This run uses the ASAP7 PDK with modified .lib files. The gates' delay, capacitance and power values were changed, so the results differ from those of the original ASAP7. The other PDK files (.lef, .gds, wire RC) are unchanged.

## src/rtl/cc_operand_loader_if.sv

```systemverilog
// Operand bus between the upstream feeder and the OR-stage consumer.
// slave = loader side, master = driver/consumer side.
interface cc_operand_loader_if #(
  parameter int NUMBER_DATAWIDTH  = 8,
  parameter int NUMBER_COUNTWIDTH = 8
);
  logic [NUMBER_DATAWIDTH-1:0]  CC_OPLOADER_data_In;
  logic                         CC_OPLOADER_valid_In;
  logic                         CC_OPLOADER_ready_Out;
  logic                         CC_OPLOADER_clear_In;
  logic                         CC_OPLOADER_ack_In;
  logic [NUMBER_DATAWIDTH-1:0]  CC_OPLOADER_data0_Out;
  logic [NUMBER_DATAWIDTH-1:0]  CC_OPLOADER_data1_Out;
  logic                         CC_OPLOADER_opvalid_Out;
  logic [NUMBER_COUNTWIDTH-1:0] CC_OPLOADER_count_Out;

  modport slave (
    input  CC_OPLOADER_data_In, CC_OPLOADER_valid_In, CC_OPLOADER_clear_In, CC_OPLOADER_ack_In,
    output CC_OPLOADER_ready_Out, CC_OPLOADER_data0_Out, CC_OPLOADER_data1_Out,
           CC_OPLOADER_opvalid_Out, CC_OPLOADER_count_Out
  );

  modport master (
    output CC_OPLOADER_data_In, CC_OPLOADER_valid_In, CC_OPLOADER_clear_In, CC_OPLOADER_ack_In,
    input  CC_OPLOADER_ready_Out, CC_OPLOADER_data0_Out, CC_OPLOADER_data1_Out,
           CC_OPLOADER_opvalid_Out, CC_OPLOADER_count_Out
  );
endinterface

```

## src/rtl/cc_operand_loader.sv

```systemverilog
// Two-beat operand loader: captures operand 0 then operand 1 off a shared bus
// and holds the pair until the consumer acks; counts consumed pairs.
module cc_operand_loader #(
  parameter int NUMBER_DATAWIDTH  = 8,
  parameter int NUMBER_COUNTWIDTH = 8
) (
  input  logic                CC_OPLOADER_CLOCK_50,
  input  logic                CC_OPLOADER_RESET_InLow,
  cc_operand_loader_if.slave  bus
);
  typedef enum logic [1:0] {LOAD_A, LOAD_B, HOLD} state_t;

  state_t                       state, state_nxt;
  logic [NUMBER_DATAWIDTH-1:0]  data0, data1;
  logic [NUMBER_COUNTWIDTH-1:0] count;
  logic                         xfer, ld0, ld1, cnt_inc, clr;

  // ready only sees reset combinationally; everything else is a state decode
  assign bus.CC_OPLOADER_ready_Out   = CC_OPLOADER_RESET_InLow && (state != HOLD);
  assign bus.CC_OPLOADER_opvalid_Out = (state == HOLD);
  assign bus.CC_OPLOADER_data0_Out   = data0;
  assign bus.CC_OPLOADER_data1_Out   = data1;
  assign bus.CC_OPLOADER_count_Out   = count;

  assign xfer = bus.CC_OPLOADER_valid_In && (state != HOLD);

  always_comb begin
    state_nxt = state;
    ld0       = 1'b0;
    ld1       = 1'b0;
    cnt_inc   = 1'b0;
    clr       = 1'b0;
    if (bus.CC_OPLOADER_clear_In) begin
      state_nxt = LOAD_A;
      clr       = 1'b1;
    end else begin
      case (state)
        LOAD_A: if (xfer) begin
          ld0       = 1'b1;
          state_nxt = LOAD_B;
        end
        LOAD_B: if (xfer) begin
          ld1       = 1'b1;
          state_nxt = HOLD;
        end
        HOLD: if (bus.CC_OPLOADER_ack_In) begin
          cnt_inc   = 1'b1;
          state_nxt = LOAD_A;
        end
        default: state_nxt = LOAD_A;
      endcase
    end
  end

  always_ff @(posedge CC_OPLOADER_CLOCK_50) begin
    if (!CC_OPLOADER_RESET_InLow) begin
      state <= LOAD_A;
      data0 <= '0;
      data1 <= '0;
      count <= '0;
    end else begin
      state <= state_nxt;
      if (clr) begin
        data0 <= '0;
        data1 <= '0;
      end else begin
        if (ld0) data0 <= bus.CC_OPLOADER_data_In;
        if (ld1) data1 <= bus.CC_OPLOADER_data_In;
      end
      if (cnt_inc) count <= count + 1'b1;
    end
  end
endmodule

```

## src/flat_wrapper.sv

```systemverilog
// flat-port wrapper written by rule: the top's interface ports become plain ports
module cc_operand_loader_flat 
#(
  parameter int NUMBER_DATAWIDTH  = 8,
  parameter int NUMBER_COUNTWIDTH = 8
)
  (CC_OPLOADER_CLOCK_50, CC_OPLOADER_RESET_InLow, bus_CC_OPLOADER_data_In, bus_CC_OPLOADER_valid_In, bus_CC_OPLOADER_clear_In, bus_CC_OPLOADER_ack_In, bus_CC_OPLOADER_ready_Out, bus_CC_OPLOADER_data0_Out, bus_CC_OPLOADER_data1_Out, bus_CC_OPLOADER_opvalid_Out, bus_CC_OPLOADER_count_Out);
  cc_operand_loader_if #(.NUMBER_DATAWIDTH(NUMBER_DATAWIDTH), .NUMBER_COUNTWIDTH(NUMBER_COUNTWIDTH)) bus_i ();
  input  logic CC_OPLOADER_CLOCK_50;
  input  logic CC_OPLOADER_RESET_InLow;
  input wire logic [$bits(bus_i.CC_OPLOADER_data_In)-1:0] bus_CC_OPLOADER_data_In;
  input wire logic [$bits(bus_i.CC_OPLOADER_valid_In)-1:0] bus_CC_OPLOADER_valid_In;
  input wire logic [$bits(bus_i.CC_OPLOADER_clear_In)-1:0] bus_CC_OPLOADER_clear_In;
  input wire logic [$bits(bus_i.CC_OPLOADER_ack_In)-1:0] bus_CC_OPLOADER_ack_In;
  output wire logic [$bits(bus_i.CC_OPLOADER_ready_Out)-1:0] bus_CC_OPLOADER_ready_Out;
  output wire logic [$bits(bus_i.CC_OPLOADER_data0_Out)-1:0] bus_CC_OPLOADER_data0_Out;
  output wire logic [$bits(bus_i.CC_OPLOADER_data1_Out)-1:0] bus_CC_OPLOADER_data1_Out;
  output wire logic [$bits(bus_i.CC_OPLOADER_opvalid_Out)-1:0] bus_CC_OPLOADER_opvalid_Out;
  output wire logic [$bits(bus_i.CC_OPLOADER_count_Out)-1:0] bus_CC_OPLOADER_count_Out;
  assign bus_i.CC_OPLOADER_data_In = bus_CC_OPLOADER_data_In;
  assign bus_i.CC_OPLOADER_valid_In = bus_CC_OPLOADER_valid_In;
  assign bus_i.CC_OPLOADER_clear_In = bus_CC_OPLOADER_clear_In;
  assign bus_i.CC_OPLOADER_ack_In = bus_CC_OPLOADER_ack_In;
  assign bus_CC_OPLOADER_ready_Out = bus_i.CC_OPLOADER_ready_Out;
  assign bus_CC_OPLOADER_data0_Out = bus_i.CC_OPLOADER_data0_Out;
  assign bus_CC_OPLOADER_data1_Out = bus_i.CC_OPLOADER_data1_Out;
  assign bus_CC_OPLOADER_opvalid_Out = bus_i.CC_OPLOADER_opvalid_Out;
  assign bus_CC_OPLOADER_count_Out = bus_i.CC_OPLOADER_count_Out;
  cc_operand_loader #(.NUMBER_DATAWIDTH(NUMBER_DATAWIDTH), .NUMBER_COUNTWIDTH(NUMBER_COUNTWIDTH)) u_core (.CC_OPLOADER_CLOCK_50(CC_OPLOADER_CLOCK_50), .CC_OPLOADER_RESET_InLow(CC_OPLOADER_RESET_InLow), .bus(bus_i));
endmodule
```

## config.mk

```make
export PLATFORM = asap7
export DESIGN_NAME = cc_operand_loader_flat
export DESIGN_NICKNAME = d
export VERILOG_FILES = /design/src/rtl/cc_operand_loader_if.sv /design/src/rtl/cc_operand_loader.sv /design/src/flat_wrapper.sv
export SDC_FILE = /design/constraint.sdc
export NUM_CORES = 1
export LEC_CHECK = 0
export BC_NLDM_LIB_FILES = /design/modified/asap7sc7p5t_AO_RVT_FF_nldm_211120.lib /design/modified/asap7sc7p5t_INVBUF_RVT_FF_nldm_220122.lib /design/modified/asap7sc7p5t_OA_RVT_FF_nldm_211120.lib /design/modified/asap7sc7p5t_SIMPLE_RVT_FF_nldm_211120.lib /design/modified/asap7sc7p5t_SEQ_RVT_FF_nldm_220123.lib
export BUFFER_PORTS_ARGS = -buffer_cell BUFx2_ASAP7_75t_R
export CAP_MARGIN = 20
export CORE_ASPECT_RATIO = 0.5
export CORE_MARGIN = 1.2
export CORE_UTILIZATION = 47
export CORNER = BC
export CTS_CLUSTER_DIAMETER = 8
export CTS_CLUSTER_SIZE = 25
export DETAILED_ROUTE_END_ITERATION = 8
export GPL_ROUTABILITY_DRIVEN = 1
export PLACE_DENSITY = 0.79
export SLEW_MARGIN = 20
export SYNTH_ARGS = -nofsm -noshare
export SYNTH_HDL_FRONTEND = slang
export SYNTH_SLANG_ARGS = --single-unit
```

## constraint.sdc

```tcl
# times in ps, capacitances in fF
create_clock -name CC_OPLOADER_CLOCK_50 -period 140 [get_ports CC_OPLOADER_CLOCK_50]
set_clock_uncertainty 5 [all_clocks]
set_input_delay 28 -clock CC_OPLOADER_CLOCK_50 [delete_from_list [all_inputs] [get_ports CC_OPLOADER_CLOCK_50]]
set_output_delay 28 -clock CC_OPLOADER_CLOCK_50 [all_outputs]
set_load 2 [all_outputs]
```

## asap7_excerpts/config.mk

```make
# From asap7/config.mk (excerpt)
# A value set with ?= is a default, which the design's own settings replace.
export DONT_USE_CELLS          = *x1p*_ASAP7* *xp*_ASAP7*
export DONT_USE_CELLS          += SDF* ICG*
export IO_PLACER_H             ?= M4
export IO_PLACER_V             ?= M5
export PLACE_DENSITY ?= 0.60
export MIN_ROUTING_LAYER       ?= M2
export MIN_CLK_ROUTING_LAYER   ?= M4
export MAX_ROUTING_LAYER       ?= M7
```

## asap7_excerpts/tech.lef

```lef
# From asap7/lef/asap7_tech_1x_201209.lef (excerpt)
LAYER M2
  TYPE ROUTING ;
  DIRECTION HORIZONTAL ;
  WIDTH 0.018 ;
  PITCH 0.045 0.036 ;
END M2
LAYER M3
  TYPE ROUTING ;
  DIRECTION VERTICAL ;
  PITCH 0.036 ;
  WIDTH 0.018 ;
END M3
LAYER M4
  TYPE ROUTING ;
  DIRECTION HORIZONTAL ;
  PITCH 0.048 ;
  WIDTH 0.024 ;
END M4
LAYER M5
  TYPE ROUTING ;
  DIRECTION VERTICAL ;
  PITCH 0.048 ;
  WIDTH 0.024 ;
END M5
LAYER M6
  TYPE ROUTING ;
  DIRECTION HORIZONTAL ;
  PITCH 0.064 ;
  WIDTH 0.032 ;
END M6
LAYER M7
  TYPE ROUTING ;
  DIRECTION VERTICAL ;
  PITCH 0.064 ;
  WIDTH 0.032 ;
  TYPE ROUTING ;
  DIRECTION VERTICAL ;
END M7
# From asap7/lef/asap7sc7p5t_28_R_1x_220121a.lef (excerpt)
SITE asap7sc7p5t
  CLASS CORE ;
  SIZE 0.054 BY 0.270 ;
END asap7sc7p5t
```

## asap7_excerpts/setRC.tcl

```tcl
# From asap7/setRC.tcl (excerpt)
# kohm/um and fF/um, for estimates until the routed wires are extracted.
set_layer_rc -layer M2 -resistance 4.62311E-02 -capacitance 1.84542E-01
set_layer_rc -layer M3 -resistance 3.63251E-02 -capacitance 1.53955E-01
set_layer_rc -layer M4 -resistance 2.03083E-02 -capacitance 1.89434E-01
set_layer_rc -layer M5 -resistance 1.93005E-02 -capacitance 1.71593E-01
set_layer_rc -layer M6 -resistance 1.18619E-02 -capacitance 1.76146E-01
set_layer_rc -layer M7 -resistance 1.25311E-02 -capacitance 1.47030E-01
set_wire_rc -signal -resistance 3.23151E-02 -capacitance 1.73323E-01
set_wire_rc -clock -resistance 5.13971E-02 -capacitance 1.44549E-01
```

## asap7_excerpts/modified/cells.lib

```liberty
/* modified .lib (not the original values) */
/* Excerpt of the modified library that the flow read. It holds, for a selection of cell families,
   the type with the most total area after synthesis (run 1). Some cells of the worst setup path
   after layout (run 1) are included. Delay tables are given for some arcs of that path, cut to the
   rows and columns near its slews and loads. Further tables are examples, with their first few
   index points only. Units and nominal conditions, the same in each file, are given once.
   Everything else is left out. */
/* /design/modified/asap7sc7p5t_AO_RVT_FF_nldm_211120.lib (modified) */
library (asap7sc7p5t_AO_RVT_FF_nldm_211120) {
  delay_model : table_lookup;
  capacitive_load_unit (1,ff);
  leakage_power_unit : "1pW";
  time_unit : "1ps";
  voltage_unit : "1V";
  nom_voltage : 0.77;
  lu_table_template (delay_template_7x7_x1) {
    variable_1 : input_net_transition;
    variable_2 : total_output_net_capacitance;
  }
  cell (AO31x2_ASAP7_75t_R) {
    area : 0.23328;
    leakage_power () {
      value : 286.301;
    }
    pin (Y) {
      direction : output;
      function : "(A1 * A2 * A3) + (B)";
      timing () {
        related_pin : "A1";
        timing_sense : positive_unate;
        timing_type : combinational;
        cell_rise (delay_template_7x7_x1) {
          index_1 ("5, 10");
          index_2 ("1.44, 2.88");
          values ( \
            "9.06505, 10.5712", \
            "9.88923, 11.3957" \
          );
        }
      }
    }
    pin (A1) {
      direction : input;
      capacitance : 1.23661;
    }
    pin (A2) {
      direction : input;
      capacitance : 1.15767;
    }
    pin (A3) {
      direction : input;
      capacitance : 1.1476;
    }
    pin (B) {
      direction : input;
      capacitance : 0.995971;
    }
  }
}
/* /design/modified/asap7sc7p5t_INVBUF_RVT_FF_nldm_220122.lib (modified) */
library (asap7sc7p5t_INVBUF_RVT_FF_nldm_211120) {
  lu_table_template (delay_template_7x7_x1) {
    variable_1 : input_net_transition;
    variable_2 : total_output_net_capacitance;
  }
  cell (BUFx3_ASAP7_75t_R) {
    area : 0.08748;
    pin (Y) {
      direction : output;
      function : "A";
      timing () {
        related_pin : "A";
        timing_sense : positive_unate;
        timing_type : combinational;
        cell_rise (delay_template_7x7_x1) {
          index_1 ("5, 10, 20");
          index_2 ("1.44, 2.88");
          values ( \
            "7.65541, 8.75866", \
            "8.66435, 9.75322", \
            "10.4448, 11.5467" \
          );
        }
      }
    }
    pin (A) {
      direction : input;
      capacitance : 0.742059;
    }
  }
  cell (BUFx6f_ASAP7_75t_R) {
    area : 0.1458;
    leakage_power () {
      value : 472.283;
    }
    pin (Y) {
      direction : output;
      function : "A";
    }
    pin (A) {
      direction : input;
      capacitance : 1.42648;
    }
  }
  cell (INVx1_ASAP7_75t_R) {
    area : 0.04374;
    leakage_power () {
      value : 39.4656;
    }
    pin (Y) {
      direction : output;
      function : "!A";
    }
    pin (A) {
      direction : input;
      capacitance : 0.533298;
    }
  }
  cell (INVx2_ASAP7_75t_R) {
    area : 0.05832;
    pin (Y) {
      direction : output;
      function : "!A";
      timing () {
        related_pin : "A";
        timing_sense : negative_unate;
        timing_type : combinational;
        cell_rise (delay_template_7x7_x1) {
          index_1 ("20, 40");
          index_2 ("1.44, 2.88, 5.76");
          values ( \
            "6.2768, 8.5598, 12.0376", \
            "8.34328, 11.3628, 16.0817" \
          );
        }
      }
    }
    pin (A) {
      direction : input;
      capacitance : 1.02995;
    }
  }
}
/* /design/modified/asap7sc7p5t_OA_RVT_FF_nldm_211120.lib (modified) */
library (asap7sc7p5t_OA_RVT_FF_nldm_211120) {
  lu_table_template (delay_template_7x7_x1) {
    variable_1 : input_net_transition;
    variable_2 : total_output_net_capacitance;
  }
  power_lut_template (power_template_7x7_x1) {
    variable_1 : input_transition_time;
    variable_2 : total_output_net_capacitance;
  }
  cell (OA211x2_ASAP7_75t_R) {
    area : 0.11664;
    leakage_power () {
      value : 223.036;
    }
    pin (Y) {
      direction : output;
      function : "(A1 * B * C) + (A2 * B * C)";
      timing () {
        related_pin : "A1";
        timing_sense : positive_unate;
        timing_type : combinational;
        cell_rise (delay_template_7x7_x1) {
          index_1 ("5, 10, 20");
          index_2 ("1.44, 2.88");
          values ( \
            "18.9718, 21.7986", \
            "20.3631, 23.0961", \
            "23.0419, 25.8412" \
          );
        }
      }
      internal_power () {
        related_pin : "C";
        when : "(!A1 * A2 * B)";
        rise_power (power_template_7x7_x1) {
          index_1 ("5, 10");
          index_2 ("1.44, 2.88");
          values ( \
            "0.116098, 0.119133", \
            "0.115021, 0.117954" \
          );
        }
      }
    }
    pin (A1) {
      direction : input;
      capacitance : 0.595283;
    }
    pin (A2) {
      direction : input;
      capacitance : 0.627461;
    }
    pin (B) {
      direction : input;
      capacitance : 0.480719;
    }
    pin (C) {
      direction : input;
      capacitance : 0.491987;
    }
  }
}
/* /design/modified/asap7sc7p5t_SIMPLE_RVT_FF_nldm_211120.lib (modified) */
library (asap7sc7p5t_SIMPLE_RVT_FF_nldm_250407) {
  lu_table_template (delay_template_7x7) {
    variable_1 : input_net_transition;
    variable_2 : total_output_net_capacitance;
  }
  power_lut_template (power_template_7x7) {
    variable_1 : input_transition_time;
    variable_2 : total_output_net_capacitance;
  }
  cell (AND2x2_ASAP7_75t_R) {
    area : 0.08748;
    cell_leakage_power : 178.21;
    leakage_power () {
      value : 178.21;
    }
    pin (Y) {
      direction : output;
      function : "(A * B)";
    }
    pin (A) {
      direction : input;
      capacitance : 0.503319;
    }
    pin (B) {
      direction : input;
      capacitance : 0.51354;
    }
  }
  cell (AND3x2_ASAP7_75t_R) {
    area : 0.10206;
    pin (Y) {
      direction : output;
      function : "(A * B * C)";
      timing () {
        related_pin : "C";
        timing_sense : positive_unate;
        timing_type : combinational;
        cell_rise (delay_template_7x7) {
          index_1 ("5, 10");
          index_2 ("1.44, 2.88");
          values ( \
            "16.479, 18.795", \
            "17.0296, 19.3423" \
          );
        }
      }
    }
    pin (A) {
      direction : input;
      capacitance : 0.582172;
    }
    pin (B) {
      direction : input;
      capacitance : 0.544978;
    }
    pin (C) {
      direction : input;
      capacitance : 0.574511;
    }
  }
  cell (NAND2x1_ASAP7_75t_R) {
    area : 0.08748;
    cell_leakage_power : 186.938;
    leakage_power () {
      value : 186.938;
    }
    pin (Y) {
      direction : output;
      function : "(!A) + (!B)";
      timing () {
        related_pin : "A";
        timing_sense : negative_unate;
        timing_type : combinational;
        cell_rise (delay_template_7x7) {
          index_1 ("5, 10");
          index_2 ("0.72, 1.44, 2.88");
          values ( \
            "7.28964, 9.17177, 12.8303", \
            "8.83034, 10.7237, 14.4072" \
          );
        }
      }
      internal_power () {
        related_pin : "B";
        rise_power (power_template_7x7) {
          index_1 ("5, 10");
          index_2 ("0.72, 1.44");
          values ( \
            "0.157985, 0.172729", \
            "0.144092, 0.156883" \
          );
        }
      }
    }
    pin (A) {
      direction : input;
      capacitance : 1.06819;
    }
    pin (B) {
      direction : input;
      capacitance : 1.06974;
    }
  }
  cell (NOR2x1_ASAP7_75t_R) {
    area : 0.08748;
    cell_leakage_power : 55.0475;
    leakage_power () {
      value : 55.0475;
    }
    pin (Y) {
      direction : output;
      function : "(!A * !B)";
      timing () {
        related_pin : "A";
        timing_sense : negative_unate;
        timing_type : combinational;
        cell_rise (delay_template_7x7) {
          index_1 ("5, 10");
          index_2 ("0.72, 1.44, 2.88");
          values ( \
            "4.59917, 5.87965, 8.38411", \
            "5.42528, 6.74663, 9.26362" \
          );
        }
      }
    }
    pin (A) {
      direction : input;
      capacitance : 1.03497;
    }
    pin (B) {
      direction : input;
      capacitance : 1.04898;
    }
  }
  cell (OR3x1_ASAP7_75t_R) {
    area : 0.08748;
    cell_leakage_power : 94.6487;
    leakage_power () {
      value : 94.6487;
    }
    pin (Y) {
      direction : output;
      function : "(A) + (B) + (C)";
      timing () {
        related_pin : "A";
        timing_sense : positive_unate;
        timing_type : combinational;
        cell_rise (delay_template_7x7) {
          index_1 ("5, 10");
          index_2 ("0.72, 1.44");
          values ( \
            "10.4848, 12.6694", \
            "11.9618, 14.1492" \
          );
        }
      }
    }
    pin (A) {
      direction : input;
      capacitance : 0.679843;
    }
    pin (B) {
      direction : input;
      capacitance : 0.637714;
    }
    pin (C) {
      direction : input;
      capacitance : 0.672119;
    }
  }
  cell (XNOR2x2_ASAP7_75t_R) {
    area : 0.16038;
    cell_leakage_power : 237.722;
    leakage_power () {
      value : 237.722;
    }
    pin (Y) {
      direction : output;
      function : "(A * B) + (!A * !B)";
      timing () {
        related_pin : "A";
        timing_sense : non_unate;
        timing_type : combinational;
        cell_rise (delay_template_7x7) {
          index_1 ("5, 10");
          index_2 ("1.44, 2.88");
          values ( \
            "18.6618, 20.7024", \
            "19.7016, 21.7472" \
          );
        }
      }
    }
    pin (A) {
      direction : input;
      capacitance : 0.887437;
    }
    pin (B) {
      direction : input;
      capacitance : 0.831759;
    }
  }
}
/* /design/modified/asap7sc7p5t_SEQ_RVT_FF_nldm_220123.lib (modified) */
library (asap7sc7p5t_SEQ_RVT_FF_nldm_220123) {
  lu_table_template (delay_template_7x7) {
    variable_1 : input_net_transition;
    variable_2 : total_output_net_capacitance;
  }
  power_lut_template (passive_power_template_7x1) {
    variable_1 : input_transition_time;
  }
  cell (DFFHQNx1_ASAP7_75t_R) {
    area : 0.2916;
    leakage_power () {
      value : 308.931;
    }
    pin (QN) {
      direction : output;
      function : "IQN";
      timing () {
        related_pin : "CLK";
        timing_sense : non_unate;
        timing_type : rising_edge;
        cell_fall (delay_template_7x7) {
          index_1 ("20, 40, 80");
          index_2 ("1.44, 2.88");
          values ( \
            "43.6361, 49.9273", \
            "47.9102, 54.2", \
            "53.5497, 59.8361" \
          );
        }
      }
    }
    pin (CLK) {
      direction : input;
      capacitance : 0.610752;
      internal_power () {
        when : "(!D * !QN)";
        fall_power (passive_power_template_7x1) {
          index_1 ("5, 10");
          values ( \
            "0.532855, 0.528554" \
          );
        }
      }
    }
    pin (D) {
      direction : input;
      capacitance : 0.726979;
    }
    ff (IQN,IQNN) {
      clocked_on : "CLK";
      next_state : "!D";
    }
  }
}
```

# results with the modified .lib
# [Cells and area after synthesis (run 1), for the excerpt's cell types]
[synth_cells_by_type] cell_type="DFFHQNx1" n=26 total_area_um2=7.582
[synth_cells_by_type] cell_type="OA211x2" n=17 total_area_um2=1.983
[synth_cells_by_type] cell_type="NAND2x1" n=16 total_area_um2=1.400
[synth_cells_by_type] cell_type="INVx1" n=29 total_area_um2=1.268
[synth_cells_by_type] cell_type="AO31x2" n=3 total_area_um2=0.700
[synth_cells_by_type] cell_type="OR3x1" n=7 total_area_um2=0.612
[synth_cells_by_type] cell_type="XNOR2x2" n=3 total_area_um2=0.481
[synth_cells_by_type] cell_type="AND2x2" n=5 total_area_um2=0.437
[synth_cells_by_type] cell_type="AND3x2" n=3 total_area_um2=0.306
[synth_cells_by_type] cell_type="BUFx6f" n=2 total_area_um2=0.292
[synth_cells_by_type] cell_type="BUFx3" n=2 total_area_um2=0.175
[synth_cells_by_type] cell_type="NOR2x1" n=2 total_area_um2=0.175
[synth_cells_by_type] cell_type="INVx2" n=2 total_area_um2=0.117
[synth_cells_by_type] cell_type="types not in the excerpt (8)" n=15 total_area_um2=1.516
[synth_cells_by_type] cell_type="all cells" n=132 total_area_um2=17.044

# [Slew, load and delay along the final worst setup path (run 1)]
# With extracted wires. A load is pins plus wire; the timer also models wire resistance, so a delay can differ from the table's value at that load.
[layout_path_start] path_kind="register -> register" launch_clk_at_ps=26.9
[layout_path_arcs] cell_type="DFFHQNx1" pins="CLK->QN" edges="rise->fall" input_wire_delay_ps=0.0 input_transition_ps=26.1 fanout=2 output_load_fF=1.95 cell_delay_ps=47.1 out_arrival_ps=73.9
[layout_path_arcs] cell_type="INVx2" pins="A->Y" edges="fall->rise" input_wire_delay_ps=0.2 input_transition_ps=22.4 fanout=2 output_load_fF=2.13 cell_delay_ps=7.5 out_arrival_ps=81.7
[layout_path_arcs] cell_type="BUFx3" pins="A->Y" edges="rise->rise" input_wire_delay_ps=0.3 input_transition_ps=9.5 fanout=2 output_load_fF=2.01 cell_delay_ps=8.9 out_arrival_ps=90.9
[layout_path_arcs] cell_type="BUFx3" pins="A->Y" edges="rise->rise" input_wire_delay_ps=0.1 input_transition_ps=5.0 fanout=1 output_load_fF=1.59 cell_delay_ps=7.7 out_arrival_ps=98.8
[layout_path_arcs] cell_type="BUFx6f" pins="A->Y" edges="rise->rise" input_wire_delay_ps=0.1 input_transition_ps=4.4 fanout=2 output_load_fF=1.61 cell_delay_ps=6.7 out_arrival_ps=105.6
[layout_path_arcs] cell_type="AND4x2" pins="A->Y" edges="rise->rise" input_wire_delay_ps=0.3 input_transition_ps=3.4 fanout=4 output_load_fF=4.38 cell_delay_ps=23.1 out_arrival_ps=129.0
[layout_path_arcs] cell_type="BUFx6f" pins="A->Y" edges="rise->rise" input_wire_delay_ps=0.4 input_transition_ps=17.4 fanout=3 output_load_fF=3.43 cell_delay_ps=9.8 out_arrival_ps=139.2
[layout_path_arcs] cell_type="AO31x2" pins="A1->Y" edges="rise->rise" input_wire_delay_ps=0.2 input_transition_ps=4.7 fanout=1 output_load_fF=0.64 cell_delay_ps=8.2 out_arrival_ps=147.6
[layout_path_arcs] cell_type="AND3x2" pins="C->Y" edges="rise->rise" input_wire_delay_ps=0.1 input_transition_ps=4.4 fanout=1 output_load_fF=1.00 cell_delay_ps=15.7 out_arrival_ps=163.3
[layout_path_end] arrival_time_ps=163.4 required_ps=155.1 slack_ps=-8.3

# results with the modified .lib
==> qor.csv, run 1 <==
metric,value,unit
grt_max_degree,18,
n_antenna_cell,0,
power.switching,0.140,mW
path_clk_slew,26,ps
synth_comb_area_leader,simple AND/OR/NAND/NOR gates,
min_period,148,ps
worstMarginPinSlew,30.9,ps
switching_share,0.360,
crit_path_end_kind,flop,
routedWlPerCell,1.50,µm
coreArea,34.1,µm²
via_count,1325,
instances_no_fill,217,
failed_checks,setup timing,
drv_slew,0,
pwr_density_cell,17200,nW/µm²
drc,0,
crit_cells,8,
path_buf_inv,5,
io_pins,39,
placed_cell_area,21.1,µm²
cp_slowest_cell,DFFHQNx1,
rsz0062_at_grt,yes,
internal_power,0.249,mW
synth-compound-area-share,0.190,
p_leak,29.6,nW
crit_fanout,4,
crit_type,reg2reg,
clk_latency,27,ps
fin_hold_ws,2.70,ps
drt_pass1_iterations,2,
syn_nets,145,
cp-start-kind,flop,
cts_buffers,3,
clock_power_share,0.312,
yosys.area_share.simple,0.220,
final_hold_viol_count,0,
crit_required,155,ps
hp-class,in2reg,
synth_xor_area_frac,0.0282,
layout_common_cells,"43 x BUFx2, 29 x INVx1, 26 x DFFHQNx1",
period_share,1.06,
critPathTopFamily,flip-flops,
p_comb_frac,0.138,
clockBufferDepth,2,
syn_avg_cell_area,0.129,µm²
die_area,72.7,µm²
num_rows,15,
drive_gt1_frac,0.535,
die_h,6.66,µm
die_width,10.9,µm
grt_pass1_vias,1240,
clock-root-buffer,BUFx2,
start_util,0.500,
dp_hpwl,245,µm
synth.cell_area,17.0,µm²
cts_sinks,26,
arrival,163,ps
h-tree-depth,1,
synthAdderAreaFrac,0,
final_nets,201,
grt-ovfl-total,0,
final.fill_count,197,
layout_setup_ws,-8.31,ps
syn_inst,132,
fmax,6.74,GHz
grt_pass1_wl,507,µm
syn_to_final_growth,32.8,%
status,"complete, but fails checks",
ant_nets,0,
postRouteWirelength,326,µm
r2r_slack,-8,ps
yosysWarnings,1,
final_common_cell,BUFx2,
cts_tree,built,
cap_viol_max_count,0,
stdcell_area,22.6,µm²
synthDistinctLibCells,21,
vias_per_cell,6.11,
port_buffers,38,
synth_seq_cells,26,
slew_headroom,0.903,
ir_worst_vdd,0.00476,V
gp_congestion,0.522,
worst-r2r-cell-count,8,
setup_viol,24,
pwr-share-seq,0.550,
first_iter_violations,41,
grt_use_total,0.0538,
synth_seq_area_share,0.445,
finalSetupTns,-83.5,ps
hold_depth,2,
path_cells,"INVx2, BUFx3, BUFx3, BUFx6f, AND4x2, BUFx6f, AO31x2, AND3x2",
dpl.cell_count,204,
critPathMaxStageDelay,47,ps
per-stage QoR:
step	worst slack, ps	util	power, mW
3_3_place_gp	0.109	0.619	0.269
2_1_floorplan	-7.06	-	0.253
4_1_cts	-6.69	0.638	0.384
5_1_grt	-13.1	0.663	0.401
3_5_place_dp	-1.84	0.619	0.269
6_report	-8.31	0.663	0.389
flip-flops by register name, indices dropped and copies added (netlist names):
signal                            cells
u_core.bus.CC_OPLOADER_count_Out      8
u_core.state                          2
u_core.bus.CC_OPLOADER_data0_Out      8
u_core.bus.CC_OPLOADER_data1_Out      8
power groups by stage:
stage	combinational (mW)	sequential [mW]	clock [mW]
floorplan	0.0318	0.221	0
global placement	0.0475	0.221	0
detailed placement	0.0479	0.221	0
CTS	0.0492	0.213	0.122
global route	0.0573	0.214	0.130
finish	0.0537	0.214	0.121
worst paths after layout:
path / start / to
setup reg to reg: u_core.state[1]$_SDFFE_PP0P_ / u_core.bus.CC_OPLOADER_count_Out[5]$_SDFFE_PN0P_
hold / removal: CC_OPLOADER_RESET_InLow / u_core.bus.CC_OPLOADER_count_Out[3]$_SDFFE_PN0P_
hold reg to reg: u_core.bus.CC_OPLOADER_count_Out[6]$_SDFFE_PN0P_ / u_core.bus.CC_OPLOADER_count_Out[6]$_SDFFE_PN0P_
setup / recovery: u_core.state[1]$_SDFFE_PP0P_ / u_core.bus.CC_OPLOADER_count_Out[5]$_SDFFE_PN0P_
per-layer routing:
layer,wire length (µm),part of all wire,vias up,global-route usage
M1,-,-,540,-
M4,21,0.064,32,0.0210
M5,23,0.071,2,0.0302
M7,0,0,-,0
M6,0,0,0,0
M2,126,0.39,682,0.103
M3,154,0.47,69,0.110
cell type report:
class	instances	area (µm²)	area share
repair buffers	57	4.64	0.205
flip-flops and latches	26	7.58	0.335
clock buffers	3	0.219	0.00966
well taps	30	0.875	0.0387
inverters	31	1.39	0.0612
multi-input cells	69	7.83	0.346
clock inverters	1	0.102	0.00451
worst register-to-register path, stage by stage, from the launching register on:
cell and delay (ps):
DFFHQNx1 47, INVx2 8, BUFx3 9, BUFx3 8, BUFx6f 7, AND4x2 23
BUFx6f 10, AO31x2 8, AND3x2 16
synth_stat cells:
| master | n | share of area |
|---|---|---|
| INVx1 | 29 | 0.074 |
| DFFHQNx1 | 26 | 0.44 |
| OA211x2 | 17 | 0.12 |
| NAND2x1 | 16 | 0.082 |
| OR3x1 | 7 | 0.036 |
| AND2x2 | 5 | 0.026 |
| AND3x2 | 3 | 0.018 |
| AO21x1 | 3 | 0.015 |
| AO31x2 | 3 | 0.041 |
| OR4x1 | 3 | 0.018 |
| XNOR2x2 | 3 | 0.028 |
| AND3x1 | 2 | 0.010 |
| AND5x1 | 2 | 0.014 |
| BUFx2 | 2 | 0.0086 |
| BUFx3 | 2 | 0.010 |
| BUFx6f | 2 | 0.017 |
| INVx2 | 2 | 0.0068 |
| NOR2x1 | 2 | 0.010 |
| AND4x1 | 1 | 0.0060 |
| AOI211x1 | 1 | 0.010 |
| AOI21x1 | 1 | 0.0068 |
cell families (layout without fill, tap and decap cells):
logic type                Yosys count  after routing
AOI/OAI and AO/OA                  25             25
xor gates and xnor gates            3              3
buffers and inverters              37             92
DFF                                26             26
and+or+nand+nor                    41             41
timing repair:
item / in CTS / in global routing
gates resized for setup: 3 / 6
hold endpoints to repair: 1 / 1
cloned: 0 / 1
pin swaps: 1 / 7
setup buffers: 2 / 5
setup endpoints to repair: 2 / 26
hold buffers: 1 / 1
No activity file was read; power rests on OpenSTA's default activity.
==> inputs of run 2 (changes only) <==
CORE_ASPECT_RATIO = 0.75   (was 0.5)
GPL_TIMING_DRIVEN = 1   (was default)
SETUP_SLACK_MARGIN = 30.0   (was default)
# results with the modified .lib
==> run 2 against run 1 <==
The run still ends with setup timing unresolved. Register-to-register slack improved by 3 ps. Clock power about the same. Via count increased by 15%. Utilization increased by 14 points. Hold slack got worse by 0.25 ps. Power increased by 4.4%. Critical endpoint is now u_core.bus.CC_OPLOADER_data1_Out[7]$_SDFFE_PP0P_.
==> qor.csv, run 2 (same netlist as run 1, synthesis figures left out) <==
metric,value,unit,change
layout_common_cells,"62 x BUFx3, 26 x INVx1, 25 x DFFHQNx1",,
cap_viol_max_count,0,,unchanged
cts_buffers,3,,unchanged
status,"complete, but fails checks",,
drv_slew,0,,unchanged
postRouteWirelength,435,µm,+33%
crit_required,154,ps,about the same
wl_m2,154,µm,+22%
multi_input_area,8.57,µm²,+9.5%
crit_fanout,8,,+4
cp-start-kind,flop,,
first_iter_violations,37,,-9.8%
cts_sinks,26,,unchanged
worst-r2r-cell-count,5,,-3
io_pins,39,,unchanged
routedWlPerCell,1.74,µm,+16%
m4_length,43,µm,+100%
worstReg2RegStart,u_core.state[0]$_SDFFE_PP0P_,,
ir_worst_vdd,0.00641,V,+35%
regArea,7.60,µm²,+0.19%
grt_use_total,0.0701,,+0.0163
final_nets,228,,+13%
failed_checks,setup timing,,
final.fill_count,128,,-35%
worstMarginPinSlew,32.3,ps,+1.37 ps
start_util,0.511,,+0.0118
arrival,159,ps,-5 ps
cts_tree,built,,
drive_gt1_frac,0.659,,+0.124
num_rows,18,,+3
vias_per_cell,6.08,,-0.36%
path_clk_slew,25,ps,about the same
hp-class,in2reg,,
p_leak,40.5,nW,+37%
crit_type,reg2reg,,
layout_setup_ws,-4.86,ps,+3.45 ps
port_buffers,38,,unchanged
die_area,71.2,µm²,-2.0%
r2r_slack,-5,ps,+3 ps
worst_hold_path.endpoint,u_core.state[1]$_SDFFE_PP0P_,,
fin_hold_ws,2.46,ps,-0.246 ps
finalSetupTns,-56.8,ps,+26.7 ps
grt_max_degree,18,,unchanged
gp_congestion,0.532,,+2.0%
drt_pass1_iterations,2,,unchanged
ant_nets,0,,unchanged
clock-root-buffer,BUFx2,,
clk_latency,26,ps,about the same
h-tree-depth,1,,unchanged
grt_pass1_wl,650,µm,+28%
final_common_cell,BUFx3,,
syn_to_final_growth,56.1,%,
wl_m3,216,µm,+40%
post-place-ws,-2.53,ps,-0.687 ps
via_count,1521,,+15%
coreArea,33.3,µm²,-2.3%
hold_depth,3,,+1
clockBufferDepth,2,,unchanged
crit_path_end_kind,flop,,
grt_pass1_vias,1433,,+16%
rsz0062_at_grt,yes,,
die_width,9.35,µm,-14%
r2r_end,u_core.bus.CC_OPLOADER_data1_Out[7]$_SDFFE_PP0P_,,
slew_headroom,0.899,,-0.00427
n_antenna_cell,0,,unchanged
pwr_density_cell,15300,nW/µm²,-11%
min_period,145,ps,-3.45 ps
dp_hpwl,263,µm,+7.3%
grt-ovfl-total,0,,unchanged
drc,0,,unchanged
setup_viol,19,,-21%
final_hold_viol_count,0,,unchanged
die_h,7.62,µm,+14%
hp-start,bus_CC_OPLOADER_clear_In,,
fmax,6.90,GHz,+2.4%
period_share,1.03,,-0.0246
[run 2: critical path, stage by stage (launching register included)]
cell	delay, ps
DFFHQNx2	50
BUFx3	12
OR3x1	26
BUFx6f	14
NAND2x2	7
OA211x2	19
[run 2: per-stage QoR]
stage / total power, mW / std cells / area [µm²] / utilization
finish: 0.406 / 250 / 26.6 / 0.798
global route: 0.418 / 250 / 26.6 / 0.798
CTS: 0.400 / 240 / 25.5 / 0.765
detailed placement: 0.270 / 208 / 21.3 / 0.640
global placement: 0.269 / 208 / 21.3 / 0.640
floorplan: 0.254 / 132 / 17.2 / -
[run 2: what timing repair did]
action                                 4_1_cts  5_1_grt
setup endpoints to repair                   51       52
cloned                                       2        0
pin swaps                                   22        4
endpoints found under the hold margin        1        0
hold buffers                                 1        0
resized for setup                           48        7
setup buffers                               25       10
[run 2: cell type report]
| cell class | count | area share |
|---|---|---|
| well taps | 36 | 0.0395 |
| clock buffers | 3 | 0.00822 |
| repair buffers | 84 | 0.286 |
| multi-input cells | 69 | 0.322 |
| inverters | 31 | 0.0548 |
| flip-flops and latches | 26 | 0.285 |
| clock inverters | 1 | 0.00384 |
[run 2: worst max-delay path by stage]
stage | start | slack, ps | to | cells after the start
2_1_floorplan | u_core.state[0]$_SDFFE_PP0P_ | -7 | u_core.bus.CC_OPLOADER_data0_Out[5]$_SDFFE_PP0P_ | 6
3_3_place_gp | u_core.state[0]$_SDFFE_PP0P_ | -2 | u_core.bus.CC_OPLOADER_count_Out[6]$_SDFFE_PN0P_ | 4
5_1_grt | u_core.state[0]$_SDFFE_PP0P_ | -8 | u_core.bus.CC_OPLOADER_data0_Out[6]$_SDFFE_PP0P_ | 6
3_5_place_dp | u_core.state[0]$_SDFFE_PP0P_ | -3 | u_core.bus.CC_OPLOADER_count_Out[6]$_SDFFE_PN0P_ | 4
6_report | u_core.state[0]$_SDFFE_PP0P_ | -5 | u_core.bus.CC_OPLOADER_data1_Out[7]$_SDFFE_PP0P_ | 5
4_1_cts | u_core.state[0]$_SDFFE_PP0P_ | -2 | bus_CC_OPLOADER_ready_Out | 4
[run 2: metal layers]
layer,track usage,part of all wire,vias to the layer above
M1,-,-,594
M2,0.144,0.35,793
M3,0.146,0.50,109
M4,0.0301,0.099,25
M5,0.0199,0.044,0
M6,0,0,0
M7,0,0,-
[run 2: report_power, final]
group	internal, mW	switching (mW)	total (mW)	leakage [nW]
Clock	0.0201	0.101	0.121	0.335
Combinational	0.0282	0.0439	0.0721	31.4
Sequential	0.209	0.00346	0.212	8.85
==> inputs of run 3 (changes only) <==
CORE_UTILIZATION = 48   (was 47)
CTS_BUF_LIST = BUFx4_ASAP7_75t_R BUFx8_ASAP7_75t_R   (was default)
PLACE_DENSITY = 0.8   (was 0.79)
# results with the modified .lib
==> run 3 against run 2 <==
The flow still finishes with violations (setup timing). Register-to-register slack got worse by 2 ps. Hold slack improved by 0.80 ps. Clock power increased by 5%. Non-clock buffer count increased by 9. Die area decreased by 1.5%. Global-route usage increased by 0.51 points. Sequential share of layout area decreased by 0.91 points. Fmax decreased by 1.9%. Final cell count increased by 3.6%. First-iteration DRC count increased by 54%. Clock-buffer cell count unchanged. Utilization increased by 3.3 points. Critical endpoint is now bus_CC_OPLOADER_ready_Out. Largest cell class unchanged.
==> qor.csv, run 3 (same netlist as run 1, synthesis figures left out) <==
metric,value,unit,change
status,"complete, but fails checks",,
failed_checks,setup timing,,
cts_sinks,26,,unchanged
cp-start-kind,flop,,
drv_slew,0,,unchanged
critPathMaxStageDelay,44,ps,-5 ps
via_count,1579,,+3.8%
path_buf_inv,3,,+1
p_leak,42.9,nW,+5.7%
die_width,9.28,µm,-0.78%
placed_cell_area,21.6,µm²,+1.2%
final_common_cell,BUFx3,,
gp_congestion,0.504,,-5.3%
postRouteWirelength,476,µm,+9.4%
p_total,0.414,mW,+2.0%
final.fill_count,118,,-7.8%
grt_use_total,0.0752,,+0.00510
h-tree-depth,1,,unchanged
grt_pass1_vias,1455,,+1.5%
worstMarginPinSlew,33.2,ps,+0.939 ps
start_util,0.515,,+0.00407
grt_max_degree,18,,unchanged
m4_length,55,µm,+28%
clock_power_share,0.307,,+0.008
grt-ovfl-total,0,,unchanged
clockBufferDepth,2,,unchanged
switching_share,0.352,,-0.0142
n_antenna_cell,0,,unchanged
layout_common_cells,"71 x BUFx3, 26 x INVx1, 25 x DFFHQNx1",,
period_share,1.05,,+0.0201
syn_to_final_growth,61.2,%,
path_cells,"INVx2, BUFx3, AND2x4, NOR2x1, BUFx3",,
crit_fanout,3,,-5
setup_viol,25,,+6
cap_viol_max_count,0,,unchanged
final_hold_viol_count,0,,unchanged
clk_latency,28,ps,+2 ps
hp-class,in2reg,,
critPathMostFrequentCell,BUFx3,,
die_h,7.56,µm,-0.72%
critPathTopFamily,flip-flops,,
finalSetupTns,-77.8,ps,-21.0 ps
dp_hpwl,268,µm,+1.8%
routedWlPerCell,1.84,µm,+5.6%
crit_required,107,ps,-47 ps
pwr_density_cell,15100,nW/µm²,-1.2%
internal_power,0.268,mW,+4.3%
wl_m3,241,µm,+12%
io_pins,39,,unchanged
final_nets,237,,+3.9%
regArea,7.60,µm²,unchanged
p_comb_frac,0.177,,about the same
rsz0062_at_grt,yes,,
cp_slowest_cell,DFFHQNx1,,
power.switching,0.146,mW,-1.9%
crit_type,reg2out,,
drt_pass1_iterations,4,,+2
ant_nets,0,,unchanged
first_iter_violations,57,,+54%
wl_m2,157,µm,+1.9%
grt_pass1_wl,677,µm,+4.2%
layout_setup_ws,-7.68,ps,-2.81 ps
fin_hold_ws,3.26,ps,+0.804 ps
slew_headroom,0.896,,-0.00293
coreArea,33.1,µm²,-0.79%
clock-root-buffer,BUFx4,,
die_area,70.2,µm²,-1.5%
pwr-share-seq,0.516,,-0.007
cts_tree,built,,
cts_buffers,3,,unchanged
arrival,115,ps,-44 ps
multi_input_area,8.59,µm²,+0.17%
ir_worst_vdd,0.00542,V,-15%
port_buffers,38,,unchanged
min_period,148,ps,+2.81 ps
drc,0,,unchanged
fmax,6.77,GHz,-1.9%
drive_gt1_frac,0.677,,+0.0183
r2r_slack,-7,ps,-2 ps
num_rows,18,,unchanged
vias_per_cell,6.10,,+0.21%
crit_path_end_kind,output pin,,
path_clk_slew,15,ps,-10 ps
stdcell_area,27.5,µm²,+3.3%
## run 3: changes by cell type in the layout (fill, tap and decap cells not counted), sizes merged
cell / change
BUF: +9
## run 3: worst reg2reg max path: stages, from the launching register on
cell and delay (ps):
DFFHQNx1 44, INVx2 9, BUFx3 9, BUFx3 8, BUFx6f 7, AND4x2 24, BUFx3 11, AO31x2 8
AND3x2 16
## run 3: timing repair
| action | CTS | global route |
|---|---|---|
| hold endpoints to repair | 1 | 0 |
| setup buffers | 29 | 12 |
| hold buffers | 1 | 0 |
| gates resized for setup | 52 | 4 |
| endpoints found under the setup margin | 51 | 52 |
| cloned | 2 | 0 |
| pin swaps | 29 | 10 |
## run 3: final timing paths
check / depth (start not counted) / end / start
worst min register to register: 3 / u_core.bus.CC_OPLOADER_count_Out[6]$_SDFFE_PN0P_ / u_core.bus.CC_OPLOADER_count_Out[6]$_SDFFE_PN0P_
worst max-delay path: 5 / bus_CC_OPLOADER_ready_Out / u_core.state[1]$_SDFFE_PP0P_
worst max register to register: 8 / u_core.bus.CC_OPLOADER_count_Out[5]$_SDFFE_PN0P_ / u_core.state[1]$_SDFFE_PP0P_
worst min-delay path: 3 / u_core.state[1]$_SDFFE_PP0P_ / bus_CC_OPLOADER_clear_In
## run 3: cell type report
| class | count | area share |
|---|---|---|
| sequential | 26 | 0.276 |
| timing repair buffer | 93 | 0.307 |
| tap | 36 | 0.0382 |
| clock inverter | 1 | 0.00212 |
| inverter | 31 | 0.0531 |
| multi-input combinational | 69 | 0.312 |
| clock buffer | 3 | 0.0111 |
## run 3: metrics by stage
step | util | worst slack, ps | instances
final | 0.831 | -7.68 | 259
after global routing | 0.831 | -12.0 | 259
after CTS | 0.793 | -5.10 | 247
after detailed placement | 0.653 | -3.41 | 211
after global placement | 0.653 | -2.42 | 211
after floorplan | - | -6.61 | 132
## run 3: metal layers
metal,vias up,share of wire,global-route usage
M7,-,0,0
M6,0,0,0
M5,0,0.046,0.0188
M4,34,0.12,0.0332
M3,125,0.51,0.156
M2,808,0.33,0.157
M1,612,-,-
## run 3: power by group through the flow
stage / Combinational, mW / Sequential, mW / Clock [mW]
2_1_floorplan: 0.0323 / 0.222 / 0
3_3_place_gp: 0.0475 / 0.222 / 0
3_5_place_dp: 0.0487 / 0.222 / 0
4_1_cts: 0.0681 / 0.214 / 0.126
5_1_grt: 0.0769 / 0.214 / 0.133
6_report: 0.0735 / 0.214 / 0.127
